[src/rtl/stripe_decoder_if.sv]
// Sensor inputs and decoded outputs of the stripe decoder, grouped as one bus.
interface stripe_decoder_if;
    logic        reflectF;
    logic        reflectM;
    logic        reflectR;
    logic        clear;
    logic [15:0] stripe_count;
    logic [63:0] position;
    logic [31:0] period;
    logic        period_valid;
    logic        stripe_pulse;
    logic        seq_error;

    // Driver side: owns the sensors and clear, observes the decoded state
    modport master (
        output reflectF, reflectM, reflectR, clear,
        input  stripe_count, position, period, period_valid, stripe_pulse, seq_error
    );

    // Decoder side
    modport slave (
        input  reflectF, reflectM, reflectR, clear,
        output stripe_count, position, period, period_valid, stripe_pulse, seq_error
    );
endinterface

[src/rtl/stripe_decoder.sv]
// Stripe decoder: synchronises and debounces the front/middle/rear reflective
// sensors, counts front-stripe edges, reconstructs position and stripe period,
// and flags sensor events that arrive out of F -> M -> R order.
module stripe_decoder #(
    parameter logic [63:0] STRIPE_PITCH    = 64'd30480000000,
    parameter logic [63:0] FIRST_OFFSET    = 64'd15240000000,
    parameter int unsigned DEBOUNCE_CYCLES = 16
) (
    input  logic            clk,
    input  logic            rst_n,
    stripe_decoder_if.slave bus
);
    localparam int unsigned CntW = (DEBOUNCE_CYCLES > 1) ? $clog2(DEBOUNCE_CYCLES) : 1;
    localparam logic [CntW-1:0] CntMax = CntW'(DEBOUNCE_CYCLES - 1);

    typedef enum logic [1:0] {StIdle, StSeenF, StSeenM} state_e;

    // Sensor vectors are ordered {R, M, F}
    logic [2:0]      raw;
    logic [2:0]      sync1_q, sync2_q;
    logic [2:0]      filt_q, filt_d;
    logic [2:0]      prev_q;
    logic [2:0]      rise;
    logic [CntW-1:0] deb_q [3];
    logic [CntW-1:0] deb_d [3];

    state_e      state_q, state_d;
    logic [15:0] count_q, count_d;
    logic [63:0] position_q, position_d;
    logic [31:0] period_q, period_d;
    logic [31:0] pcnt_q, pcnt_d, pcnt_inc;
    logic        pulse_q, pulse_d;
    logic        pv_q, pv_d;
    logic        err_q, err_d;
    logic        multi;

    assign raw = {bus.reflectR, bus.reflectM, bus.reflectF};

    // Input path: 2-flop synchroniser, debounce state and previous filtered level
    always_ff @(posedge clk or negedge rst_n) begin
        if (!rst_n) begin
            sync1_q <= '0;
            sync2_q <= '0;
            filt_q  <= '0;
            prev_q  <= '0;
            for (int i = 0; i < 3; i++) deb_q[i] <= '0;
        end else begin
            sync1_q <= raw;
            sync2_q <= sync1_q;
            filt_q  <= filt_d;
            prev_q  <= filt_q;
            for (int i = 0; i < 3; i++) deb_q[i] <= deb_d[i];
        end
    end

    // Debounce: accept the synced level once it has differed for DEBOUNCE_CYCLES cycles
    always_comb begin
        filt_d = filt_q;
        for (int i = 0; i < 3; i++) begin
            deb_d[i] = '0;
            if (sync2_q[i] != filt_q[i]) begin
                if (deb_q[i] == CntMax) begin
                    filt_d[i] = sync2_q[i];
                end else begin
                    deb_d[i] = deb_q[i] + 1'b1;
                end
            end
        end
    end

    assign rise     = filt_q & ~prev_q;
    assign multi    = (rise[0] & rise[1]) | (rise[0] & rise[2]) | (rise[1] & rise[2]);
    // Saturating increment doubles as the period of an edge arriving now
    assign pcnt_inc = (pcnt_q == '1) ? pcnt_q : pcnt_q + 32'd1;

    // Decoded state: sequence checker, count, position and period
    always_ff @(posedge clk or negedge rst_n) begin
        if (!rst_n) begin
            state_q    <= StIdle;
            count_q    <= '0;
            position_q <= '0;
            period_q   <= '0;
            pcnt_q     <= '0;
            pulse_q    <= 1'b0;
            pv_q       <= 1'b0;
            err_q      <= 1'b0;
        end else begin
            state_q    <= state_d;
            count_q    <= count_d;
            position_q <= position_d;
            period_q   <= period_d;
            pcnt_q     <= pcnt_d;
            pulse_q    <= pulse_d;
            pv_q       <= pv_d;
            err_q      <= err_d;
        end
    end

    // Next-state: sequence FSM plus front-edge bookkeeping; clear wins over any edge
    always_comb begin
        state_d    = state_q;
        count_d    = count_q;
        position_d = position_q;
        period_d   = period_q;
        pcnt_d     = pcnt_inc;
        pulse_d    = 1'b0;
        pv_d       = 1'b0;
        err_d      = err_q;

        if (bus.clear) begin
            state_d    = StIdle;
            count_d    = '0;
            position_d = '0;
            period_d   = '0;
            pcnt_d     = '0;
            err_d      = 1'b0;
        end else begin
            if (multi) begin
                err_d   = 1'b1;
                state_d = rise[0] ? StSeenF : StIdle;
            end else begin
                case (state_q)
                    StIdle: begin
                        if (rise[0]) begin
                            state_d = StSeenF;
                        end else if (rise[1] || rise[2]) begin
                            err_d = 1'b1;
                        end
                    end
                    StSeenF: begin
                        if (rise[1]) begin
                            state_d = StSeenM;
                        end else if (rise[0]) begin
                            err_d = 1'b1;
                        end else if (rise[2]) begin
                            err_d   = 1'b1;
                            state_d = StIdle;
                        end
                    end
                    StSeenM: begin
                        if (rise[2]) begin
                            state_d = StIdle;
                        end else if (rise[0]) begin
                            err_d   = 1'b1;
                            state_d = StSeenF;
                        end else if (rise[1]) begin
                            err_d = 1'b1;
                        end
                    end
                    default: state_d = StIdle;
                endcase
            end

            if (rise[0]) begin
                pulse_d = 1'b1;
                pcnt_d  = '0;
                // A zero count means this is the first front edge since reset/clear
                if (count_q != '0) begin
                    period_d = pcnt_inc;
                    pv_d     = 1'b1;
                end
                if (count_q != '1) begin
                    count_d    = count_q + 16'd1;
                    position_d = (count_q == '0) ? FIRST_OFFSET : position_q + STRIPE_PITCH;
                end
            end
        end
    end

    assign bus.stripe_count = count_q;
    assign bus.position     = position_q;
    assign bus.period       = period_q;
    assign bus.period_valid = pv_q;
    assign bus.stripe_pulse = pulse_q;
    assign bus.seq_error    = err_q;
endmodule

[src/flat_wrapper.sv]
// flat-port wrapper written by rule: the top's interface ports become plain ports
module stripe_decoder_flat 
#(
    parameter logic [63:0] STRIPE_PITCH    = 64'd30480000000,
    parameter logic [63:0] FIRST_OFFSET    = 64'd15240000000,
    parameter int unsigned DEBOUNCE_CYCLES = 16
)
  (clk, rst_n, bus_reflectF, bus_reflectM, bus_reflectR, bus_clear, bus_stripe_count, bus_position, bus_period, bus_period_valid, bus_stripe_pulse, bus_seq_error);
  stripe_decoder_if bus_i ();
  input  logic clk;
  input  logic rst_n;
  input wire logic [$bits(bus_i.reflectF)-1:0] bus_reflectF;
  input wire logic [$bits(bus_i.reflectM)-1:0] bus_reflectM;
  input wire logic [$bits(bus_i.reflectR)-1:0] bus_reflectR;
  input wire logic [$bits(bus_i.clear)-1:0] bus_clear;
  output wire logic [$bits(bus_i.stripe_count)-1:0] bus_stripe_count;
  output wire logic [$bits(bus_i.position)-1:0] bus_position;
  output wire logic [$bits(bus_i.period)-1:0] bus_period;
  output wire logic [$bits(bus_i.period_valid)-1:0] bus_period_valid;
  output wire logic [$bits(bus_i.stripe_pulse)-1:0] bus_stripe_pulse;
  output wire logic [$bits(bus_i.seq_error)-1:0] bus_seq_error;
  assign bus_i.reflectF = bus_reflectF;
  assign bus_i.reflectM = bus_reflectM;
  assign bus_i.reflectR = bus_reflectR;
  assign bus_i.clear = bus_clear;
  assign bus_stripe_count = bus_i.stripe_count;
  assign bus_position = bus_i.position;
  assign bus_period = bus_i.period;
  assign bus_period_valid = bus_i.period_valid;
  assign bus_stripe_pulse = bus_i.stripe_pulse;
  assign bus_seq_error = bus_i.seq_error;
  stripe_decoder #(.STRIPE_PITCH(STRIPE_PITCH), .FIRST_OFFSET(FIRST_OFFSET), .DEBOUNCE_CYCLES(DEBOUNCE_CYCLES)) u_core (.clk(clk), .rst_n(rst_n), .bus(bus_i));
endmodule
[config.mk]
export PLATFORM = ihp-sg13g2
export DESIGN_NAME = stripe_decoder_flat
export DESIGN_NICKNAME = d
export VERILOG_FILES = /design/src/rtl/stripe_decoder_if.sv /design/src/rtl/stripe_decoder.sv /design/src/flat_wrapper.sv
export SDC_FILE = /design/constraint.sdc
export NUM_CORES = 1
export LEC_CHECK = 0
export ABC_AREA = 1
export ABC_CLOCK_PERIOD_IN_PS = 5600
export BUFFER_PORTS_ARGS = -buffer_cell sg13g2_buf_4
export CAP_MARGIN = 20
export CORE_UTILIZATION = 45
export CTS_CLUSTER_DIAMETER = 120
export DETAILED_ROUTE_END_ITERATION = 7
export GPL_ROUTABILITY_DRIVEN = 0
export PLACE_DENSITY = 0.7
export SYNTH_ARGS = -nofsm -noshare
export SYNTH_HDL_FRONTEND = slang
export SYNTH_SLANG_ARGS = --single-unit
[constraint.sdc]
create_clock -name clk -period 5.6 [get_ports clk]
set_input_delay 0.84 -clock clk [delete_from_list [all_inputs] [get_ports clk]]
set_output_delay 0.84 -clock clk [all_outputs]
set_load 0.1 [all_outputs]
**Word level (Yosys, flattened, before mapping)**

Index checks and enable logic that the tools add are counted.

- Add/subtract/negate cells: 6
- Multipliers: 0
- Div/mod/pow operators: 0
- $lt $le $gt $ge: 0
- Equal/unequal tests: 18
- Shift operators: 0
- Muxes and demuxes: 44
- Bitwise gates (word level): 7
- Reductions and logical operators: 15

Operator list:

| kind | number |
|---|---|
| 64-bit two-way mux | 4 |
| 32-bit two-way mux | 6 |
| 64-bit by 35-bit adder with 64-bit output, second input constant | 1 |
| 16-bit two-way mux | 3 |
| 32-bit by 1-bit adder with 32-bit output, second input constant | 1 |
| 32-bit == test, second input constant | 1 |
| 4-bit two-way mux | 6 |
| 16-bit by 1-bit adder with 16-bit output, second input constant | 1 |
| 16-bit logical NOT | 1 |
| 1-bit two-way mux | 16 |
| 16-bit != test, second input constant | 1 |
| 16-bit nonzero test | 1 |
| 5-bit by 2-bit != test with 1-bit output, second input constant | 3 |
| 2-bit two-way mux | 7 |
| 4-bit by 1-bit adder with 4-bit output, second input constant | 3 |
| 4-bit == test, second input constant | 3 |
| 4-bit != test, second input constant | 3 |
| 2-bit AND reduction | 6 |
| 7-bit AND reduction | 1 |
| 2-bit one-hot mux with 3 select lines | 1 |
| 2-bit nonzero test | 3 |
| 5-bit by 4-bit != test with 1-bit output, second input constant | 1 |
| 5-bit nonzero test | 1 |
| 4-bit by 2-bit != test with 1-bit output, second input constant | 1 |
| other kinds (10) | 15 |

- Register bits: 173
- Latch bits: 0
- Bits in writable memories: 0
- ROM bits: 0
- Input port bits: 6
- Memories kept: 0

**Longest topological paths before layout**

Gate-level depths: netlist of run 1.

- Depth after elaboration: 8
- Depth in mapped cells: 21

**Worst setup path after synthesis of run 1**

OpenSTA, ideal clock, no wires.

- Path type: flip-flop to flip-flop
- Start point: reg u_core.count_q[0] (netlist: u_core.bus.stripe_count[0])
- End point: reg u_core.position_q[37] (netlist: u_core.bus.position[37])
- Data arrival time: 2.445 ns
- Data required time: 5.456 ns
- Setup slack: 3.011 ns
- Cell stages (with the launch flop): 21
- Path buffers: 1
- Clock period less this slack: 2.589 ns
- Cell sequence: dfrbpq_1 nand2_1 inv_1 nand3_1 nor3_1 nand3_1 nor2b_1 nand3_1 nor3_1 nand2_1 nor2_1 nand2_1 nand2_1 inv_1 nor2_1 inv_1 buf_1 nand3_1 nor2_1 o21ai_1 a21oi_1

- Longest elaborated chain between the ends: 5
- Elaborated cells between the ends (all ways): 8

RTL lines:

| element | line | source |
|---|---|---|
| start: declaration | stripe_decoder.sv:28 | `logic [15:0] count_q, count_d;` |
| start signal: assignment | stripe_decoder.sv:89 | `count_q <= count_d;` |
| 16-bit logical NOT | stripe_decoder.sv:164 | `position_d = (count_q == '0) ? FIRST_OFFSET : position_q + STRIPE_PITCH;` |
| 64-bit two-way mux | stripe_decoder.sv:164 |  |
| 64-bit two-way mux | stripe_decoder.sv:162 | `if (count_q != '1) begin` |
| 64-bit two-way mux | stripe_decoder.sv:154 | `if (rise[0]) begin` |
| 64-bit two-way mux | stripe_decoder.sv:110 | `if (bus.clear) begin` |
| end signal: assignment | stripe_decoder.sv:90 | `position_q <= position_d;` |
| end: declaration | stripe_decoder.sv:29 | `logic [63:0] position_q, position_d;` |

Several ways; a longest one is shown, not always the timed one. The select of a mux whose other input is x is not followed.
A chain may end at the register's enable or synchronous reset.

**Worst setup path in the final report of run 1**

- Start point: reg u_core.pcnt_q[0]
- End point: reg u_core.period_q[1] (netlist: u_core.bus.period[1])

- Longest elaborated chain between the ends: 5
- Elaborated cells between the ends (all ways): 6

RTL lines:

| element | line | source |
|---|---|---|
| start: declaration | stripe_decoder.sv:31 | `logic [31:0] pcnt_q, pcnt_d, pcnt_inc;` |
| start signal: assignment | stripe_decoder.sv:92 | `pcnt_q <= pcnt_d;` |
| 32-bit by 1-bit adder with 32-bit output or 32-bit == test (tied branches) | stripe_decoder.sv:74 | `assign pcnt_inc = (pcnt_q == '1) ? pcnt_q : pcnt_q + 32'd1;` |
| 32-bit two-way mux (*) | stripe_decoder.sv:74 |  |
| 32-bit two-way mux (*) | stripe_decoder.sv:158 | `if (count_q != '0) begin` |
| 32-bit two-way mux (*) | stripe_decoder.sv:154 |  |
| 32-bit two-way mux (*) | stripe_decoder.sv:110 |  |
| end signal: assignment | stripe_decoder.sv:91 | `period_q <= period_d;` |
| end: declaration | stripe_decoder.sv:30 | `logic [31:0] period_q, period_d;` |

Every way passes the cells marked *; elsewhere a longest branch is shown, timed or not. The select of a mux whose other input is x is not followed.

==> results summary, run 1 <==
The worst setup path category is register to register. The number of global-route vias before repair is 6692. The clock period minus final worst setup slack came out at 3.35 ns.

The total power divided by cell area is 166 nW/um^2. The initial core utilization is 0.456. The global-route wire length before repair came out at 42200 um.

The final count of pins violating max slew is 0. The detail route stage leaves a number of antenna-violating nets equal to 0. The gate count of the mapped netlist came out at 931. The beginning of the worst register-to-register path is u_core.pcnt_q[0].

The largest net degree at the start of global routing came out at 17. For this run the aggregate overflow at the end of global routing stands at 0. The initial antenna violation count is 0. In this run the critical register-to-register path is captured at u_core.bus.period[1]. The worst slew slack as a fraction of its limit came out at 0.864. The checks that failed: max-fanout violations.

STA classifies the critical path startpoint as a register. The antenna diode count came out at 0. The mean post-synth cell area came out at 15.6 sq um. The count of distinct cell types in the synthesized netlist is 29.

The number of tapcells is 0. The floorplan die width came out at 215 um. Summing all multi-input logic gate instances after layout gives 5260 sq um. Setup repair after global routing left no endpoint under its margin. After detailed routing, the total wire length is 26600 um. The synthesized design spends more area on one cell type than any other, namely sg13g2_dfrbpq_1. The maximum fanout along the worst path is 8. The placed wire-length estimate after detailed placement came out at between 20000 and 25000 um. Input and output buffers added on the ports amount to 111. For this run, the number of Yosys warnings is 1. In the finished design, the share of the clock period the worst path needs comes to 0.598.

The post-route cell area came out at ~18000 sq um. The cell depth of the worst min-delay path came out at 0. Counting the buffers created by CTS gives 49. The final instance count without filler cells came out at 1126. Summed over all failing endpoints, the final setup total negative slack is 0 ns. The top-level I/O count came out at 121.

Sorting the synthesized cells by area gives the leading types as sg13g2_dfrbpq_1 55%, sg13g2_nand2_1 8.0%, sg13g2_inv_1 5.2%, sg13g2_o21ai_1 4.5%, sg13g2_a21oi_1 4.3%. The reported leakage power came out at 1010 nW. The H-tree was split into 5 levels. The number of remaining DRC errors came out at 0. In this run the core area contains 47 standard-cell rows. The max-fanout violation count came to 1. The final-stage net count came out at 1130.

The flip-flop and latch count after synthesis came out at between 150 and 200. The post-synthesis sequential area ratio is 0.554. In this run, post-CTS repair resized a total of 0 instances. At the worst endpoint, the arrival time is 3.59 ns. The post-cts hold buffer count came out at 0. The end of the worst hold path is u_core.sync2_q[0]. The timing-limited maximum frequency came out at 298 MHz. In the global route stage, overall resource usage came out at 0.0782.

The detailed-routing iteration count for the pre-antenna-repair pass is 4. The placed standard-cell area is between 15000 and 20000 sq um. The hold violation total from the final report came out at 0. The layout filler cell count came out at ~1700. Once placement completed, the tool counted placed cells totaling 1073. Across the run, the number of max-cap violations was 0. The total power is between 2 and 3 mW.

The die footprint came out at 46000 sq um. The setup slack of the most critical reg-to-reg path is around 2.2 ns. The cell area that synthesis handed to floorplanning was approximately 15000 sq um.

The die boundary height came out at around 210 um. Dividing the detail-routed wire length by the instance count gives 23.6 um. Setup violations remaining at the end of the flow were counted as 0.

The worst-skew pair later-pin latency came out at between 0.3 and 0.4 ns. The tree is rooted in a sg13g2_buf_8. Before CTS, the worst setup slack after placement is 2.41 ns. The required time reported for the critical path endpoint came out at 5.84 ns. For this design, the sink count on the clock tree is 164. Of the post-synthesis cell area, the dominant cell type holds 0.554. The detailed router finished its first iteration with between 200 and 300 violations. In this run the standard cell core region covers 31800 sq um.

The worst setup path is captured at a register. The worst vdd rail ir drop is 2.27 mV. The transition time at the pin with the least slew margin is 0.341 ns.

The proportion of layout cells with a drive suffix above 1 came out at 0.149. The number of buffers inserted by post-CTS setup repair is 0. The layout overhead on the synthesized area came out at 22.0%. The worst hold path begins at u_core.sync1_q[0]. Once routing completed, OpenROAD measured the worst setup slack at between 2 and 2.5 ns. Summing all flip-flop and latch instances after layout gives 8030 sq um. The flow ran to the end, but the final reports show violations.

The number of cells on the worst reg-to-reg path is 17. After detailed routing, the number of vias per cell comes to 5.81. The via count came out at 6542. TritonCTS built the clock tree. The clock transition at the register clock pins on the worst setup and hold paths after CTS is 0.02 ns. The worst hold path belongs to the class register to register. Counting along the longest clock path gives a buffer depth of 3. The worst clock skew is about 0.0075 ns.
==> layer usage <==
| metal | routed length (um) | share of wire | GRT usage | up-vias |
|---|---|---|---|---|
| Metal3 | 11600 | 0.43 | 0.124 | 87 |
| Metal2 | 14700 | 0.55 | 0.196 | 2942 |
| Metal4 | 341 | 0.013 | 0 | 0 |
| Metal1 | - | - | - | 3513 |
| Metal5 | 0 | 0 | 0 | - |
==> synth_stat cells <==
cell type and count:
sg13g2_nor4_1 9, sg13g2_and3_1 4, sg13g2_buf_4 1, sg13g2_xor2_1 7, sg13g2_tielo 1, sg13g2_nand2_2 3
sg13g2_nor2_2 1, sg13g2_and2_1 4, sg13g2_inv_1 139, sg13g2_o21ai_1 72, sg13g2_a21oi_1 69, sg13g2_nor3_2 4
sg13g2_buf_1 31, sg13g2_buf_16 3, sg13g2_nor2b_1 16, sg13g2_nand3_1 31, sg13g2_xnor2_1 26, sg13g2_a21o_1 4
sg13g2_nand4_1 14, sg13g2_nor3_1 51, sg13g2_nand2b_1 15, sg13g2_buf_8 3, sg13g2_dfrbpq_1 164, sg13g2_a22oi_1 3
sg13g2_nor2_1 85, sg13g2_a221oi_1 6, sg13g2_nand2_1 159, sg13g2_mux2_1 3, sg13g2_nand3b_1 3
==> cell families after synthesis <==
logic type	after synthesis	synth area share
mux	3	0.00375
other cells	1	0.000500
xor+xnor	33	0.0330
compound gates	154	0.0999
simple gates	399	0.226
flops	164	0.554
buf+inv	177	0.0829
==> sequential cells by signal, indices dropped and copies added (netlist names), 2 cells and up <==
name,cells
u_core.sync1_q,3
u_core.state_q,2
u_core.bus.position,55
u_core.prev_q,3
u_core.sync2_q,3
u_core.pcnt_q,32
u_core.deb_q,12
u_core.bus.period,32
u_core.bus.stripe_count,16
u_core.filt_q,3
==> per-stage QoR <==
stage	util	hold slack, ns
6_report	0.556	0.194
5_1_grt	0.556	0.197
4_1_cts	0.556	0.194
3_5_place_dp	0.508	0.186
3_3_place_gp	0.508	0.184
2_1_floorplan	-	0.184
==> report_power, final <==
group          switching [mW]  total, mW  internal, mW
Clock                   0.384       1.23         0.849
Combinational          0.0710     0.0905        0.0194
Sequential            0.00569       1.61          1.60
Total                   0.461       2.93          2.47
==> worst max-delay path, stage by stage, from the launching register on <==
cell and delay [ns]:
sg13g2_dfrbpq_1 0.22, sg13g2_nand2_2 0.09, sg13g2_nor3_2 0.13, sg13g2_nand4_1 0.26, sg13g2_nor3_2 0.21, sg13g2_nand4_1 0.32
sg13g2_nor3_2 0.20, sg13g2_nand3_1 0.24, sg13g2_nor3_2 0.20, sg13g2_nand4_1 0.25, sg13g2_nor2_2 0.17, sg13g2_nand4_1 0.32
sg13g2_buf_1 0.19, sg13g2_buf_1 0.13, sg13g2_buf_1 0.15, sg13g2_nand2_1 0.06, sg13g2_nand2_1 0.05, sg13g2_o21ai_1 0.04
==> final cells by class <==
cell class / instances / area share
Clock inverter: 4 / 0.00123
Inverter: 139 / 0.0427
Sequential cell: 164 / 0.454
Clock buffer: 49 / 0.0850
Tie cell: 9 / 0.00369
Multi-Input combinational cell: 589 / 0.297
Timing Repair Buffer: 172 / 0.116
==> placed cells by master, fill, tap and decap left out, types with 33 or more instances in the layout <==
cell	n
sg13g2_a21oi_1	69
sg13g2_buf_1	61
sg13g2_buf_4	111
sg13g2_buf_8	33
sg13g2_dfrbpq_1	164
sg13g2_inv_1	143
sg13g2_nand2_1	159
sg13g2_nor2_1	85
sg13g2_nor3_1	51
sg13g2_o21ai_1	72
==> how the worst max path moves through the flow <==
stage          cells past startpoint                       start                       to
2_1_floorplan                     20  u_core.bus.stripe_count[0]  u_core.bus.position[37]
6_report                          17            u_core.pcnt_q[0]     u_core.bus.period[1]
3_5_place_dp                      17            u_core.pcnt_q[0]     u_core.bus.period[1]
4_1_cts                           17            u_core.pcnt_q[0]     u_core.bus.period[1]
3_3_place_gp                      17            u_core.pcnt_q[0]     u_core.bus.period[0]
5_1_grt                           17            u_core.pcnt_q[0]     u_core.bus.period[0]
Power figures use the tool's default switching activity.
==> run 2: changes to the inputs <==
ABC_AREA = 0   (was 1)
ABC_CLOCK_PERIOD_IN_PS = 3100   (was 5600)
PLACE_DENSITY = 0.69   (was 0.7)
clock period = 3.1 ns   (was 5.6 ns; I/O delays follow)
==> run 2 against run 1 <==
Critical path depth down 10. First-iteration DRC count fell by 3.1%. Critical path type unchanged. The run still ends with max-fanout violations unresolved. Worst hold slack worse by 0.0088 ns. Sequential power rose by 80%. Cell count down 5.2%. Area after synthesis increased by 4.6%. Utilization down 0.98 points. Highest routed layer unchanged. Power is 79% higher. Critical endpoint is now u_core.bus.position[47]. Synthesized cell count shrank 3.0%.
==> results summary, run 2 <==
Wires add up to between 20000 and 30000 um. Counting instances in the post-synthesis netlist gives the leading cell types as 164 x sg13g2_dfrbpq_1, 89 x sg13g2_nor2_1, 84 x sg13g2_nand2_1. Across all layers, the routed design uses just under 7000 vias. The region available for standard cell placement spans 33300 sq um.

In the routed layout, each cell is associated on average with a via count of approximately 6.4. The sequential power share came out at 0.552. The critical path is of the register to register type. Relative to the synthesized area, the layout overhead comes to 19.8%. The detailed router put a total of 15500 um of wire on Metal2. The total power is 5.25 mW. The final reports fail on max-fanout violations. The count of nets left with antenna violations after detail routing came out at 0. The number of hold buffers added after CTS was 0.

The wire length on Metal3 is 13200 um. For this design the static power due to leakage is around 1100 nW. The maximum fanout along the worst path is 7. The worst hold slack after final layout came out at 0.185 ns. The mean post-synth cell area is 16.8 sq um. The floorplan die width is 219 um. Counting I/O delays and the setup requirement, the final critical path takes 1.92 ns. The top-level I/O count came out at 121.

The kind of path behind the tightest hold check is input port to register. The aggregate negative setup slack is 0 ns. For the pin with the worst max-slew slack, the measured transition is roughly 0.53 ns. Of the post-synthesis cell area, the dominant cell type holds 0.529.

By area the synthesized netlist is led by sg13g2_dfrbpq_1 53%, sg13g2_nor2_1 4.3%, sg13g2_o21ai_1 4.1%, sg13g2_nand2_1 4.0%, sg13g2_a21oi_1 4.0%. The count of distinct cell types in the synthesized netlist came out at 35. TritonCTS created 49 clock buffers. The placement row count is 48. Entering global routing, the biggest net connects 17 pins.

The worst hold path begins at bus_reflectR. The number of gates resized after cts came out at 0. The internal power contribution came out at 4.45 mW. The H-tree depth is 5. The share of total power dissipated in combinational logic is 0.025. The mean routed wirelength per cell came out at 27.4 um. The path with the worst hold slack has its endpoint at u_core.sync1_q[2].

STA classifies the critical path endpoint as a register. The gate count of the mapped netlist came out at 903. The die boundary height came out at 219 um.

The reported max-cap violation count is 0. The library cells used most frequently in the layout, excluding fill and tap cells, are 164 x sg13g2_dfrbpq_1, 111 x sg13g2_buf_4, 89 x sg13g2_nor2_1, 84 x sg13g2_nand2_1. The detailed-routing iteration count for the pre-antenna-repair pass is 5. The number of cells on the worst reg-to-reg path is 7. The endpoint identified for the worst register-to-register timing path is u_core.bus.position[47]. The die covers 47800 sq um.

The most frequent standard cell in the layout excluding fill and tap cells is sg13g2_dfrbpq_1. Dividing total power by cell area gives a power density of roughly 290 nW/um^2. The number of flip-flops in the largest register is 55. The cell depth of the worst min-delay path is 1. The cell accounting for the most synthesized area is sg13g2_dfrbpq_1. Summing every instance area after synthesis gives 15200 sq um. The clock tree root buffer cell is sg13g2_buf_8. Setup repair after global routing left no endpoint under its margin. The detailed router finished its first iteration with roughly 290 violations. The setup violation total in the final timing report came out at 0. The remaining global-route overflow is 0. The initial antenna violation count came out at 0. After detailed routing, the number of remaining DRC violations is 0. The CTS sink count came out at 164. The final-stage net count came out at about 1100. The post-synthesis sequential area ratio came out at 0.529. Across the placement rows, the number of tap cells is 0.

The hold violation total from the final report was 0. The total global-route track usage came out at 0.0818. The worst register-to-register path has a setup slack of 1.18 ns. In the finished design, the share of the clock period the worst path needs comes to 0.618. The dominant synthesized flop cell is sg13g2_dfrbpq_1. Of the total power, the share spent switching nets is 0.152.

The final count of pins violating max slew is 0. The timing-limited maximum frequency is 522 MHz. Clock-pin slew was measured on the worst setup and hold paths at 0.03 ns. Counting along the longest clock path gives a buffer depth of 3. The flip-flop and latch count after synthesis is 164.

The worst clock skew is 0.00854 ns. Data arrives at the worst endpoint at 2.15 ns. The worst vdd rail ir drop came out at 3.99 mV. STA classifies the critical path startpoint as a register.

For this design the total switching power over the nets is roughly 0.8 mW. The required time reported for the critical path endpoint came out at ~3.3 ns. The placed wire-length estimate after detailed placement came out at 22400 um. The worst register-to-register path begins at u_core.bus.position[14]. The number of buffers inserted by post-CTS setup repair is 0.

The antenna diode count came out at 0. The max-fanout violation count is 1. The initial core utilization is 0.456. The run finished, with violations left. TritonCTS built the clock tree.

Wire segments on Metal4 add up to 632 um in the final route. The global-route wire length before repair came out at 46000 um. The share of total power dissipated in the clock network is 0.423. In this run the tightest slew margin relative to its limit is 0.789. The port buffer count came out at around 110.

For this run, the number of Yosys warnings is 1. The worst-skew pair later-pin latency is 0.37 ns. The number of global-route vias before repair is 6965. The proportion of layout cells with a drive suffix above 1 came out at 0.162. sg13g2_dfrbpq_1 is the most common cell in the netlist.
==> run 2: area by class of cell <==
cell class	instances	area (sq um)
flip-flops and latches	164	8030
clock buffers	49	1500
fillers	1805	15100
inverters	32	176
repair buffers	183	2140
clock inverters	4	21.8
tie cells	9	65.3
multi-input cells	626	6240
==> run 2: per-layer routing <==
| metal | vias to the layer above | track usage | part of all wire |
|---|---|---|---|
| Metal2 | 3166 | 0.203 | 0.53 |
| Metal1 | 3567 | - | - |
| Metal3 | 125 | 0.131 | 0.45 |
| Metal5 | - | 0 | 0 |
| Metal4 | 0 | 0 | 0.022 |
==> run 2: worst max-delay path, stage by stage, from the launching register on <==
cell and delay [ns]:
sg13g2_dfrbpq_1 0.22, sg13g2_or4_1 0.27, sg13g2_nor3_1 0.24, sg13g2_a22oi_1 0.33
sg13g2_o21ai_1 0.36, sg13g2_buf_1 0.21, sg13g2_nor2_1 0.07, sg13g2_o21ai_1 0.09
==> run 2: how the worst max path moves through the flow <==
stage / start / endpoint / cells after the start
floorplan: u_core.bus.position[38] / u_core.bus.position[58] / 9
global placement: bus_clear / u_core.bus.position[41] / 8
detailed placement: bus_clear / u_core.bus.position[41] / 8
CTS: u_core.bus.position[14] / u_core.bus.position[47] / 7
global route: u_core.bus.position[14] / u_core.bus.position[46] / 7
finish: u_core.bus.position[14] / u_core.bus.position[47] / 7
==> run 2: power by group through the flow <==
stage / clock network (mW) / logic (mW) / registers, mW
2_1_floorplan: 0 / 0.0663 / 2.93
3_5_place_dp: 0 / 0.131 / 2.92
4_1_cts: 2.24 / 0.132 / 2.90
6_report: 2.22 / 0.131 / 2.90
5_1_grt: 2.34 / 0.143 / 2.90
3_3_place_gp: 0 / 0.129 / 2.92
==> run 2: cell families (layout without fill, tap and decap cells) <==
logic type      count (synthesis)  count (layout)  synth area share
flops                         164             164             0.529
xor+xnor                       52              52            0.0497
buf+inv                       112             268            0.0588
compound gates                176             176             0.115
simple gates                  391             391             0.238
other cells                     1               9          0.000478
mux                             7               7           0.00837
==> run 2: stage by stage <==
stage               instances  cell area [sq um]  utilization  worst slack [ns]
finish                   1067              18200        0.547              1.18
floorplan                 911              15200            -              1.35
detailed placement       1014              16700        0.501              1.19
global placement         1014              16700        0.501              1.24
CTS                      1067              18200        0.547              1.23
global route             1067              18200        0.547              1.02
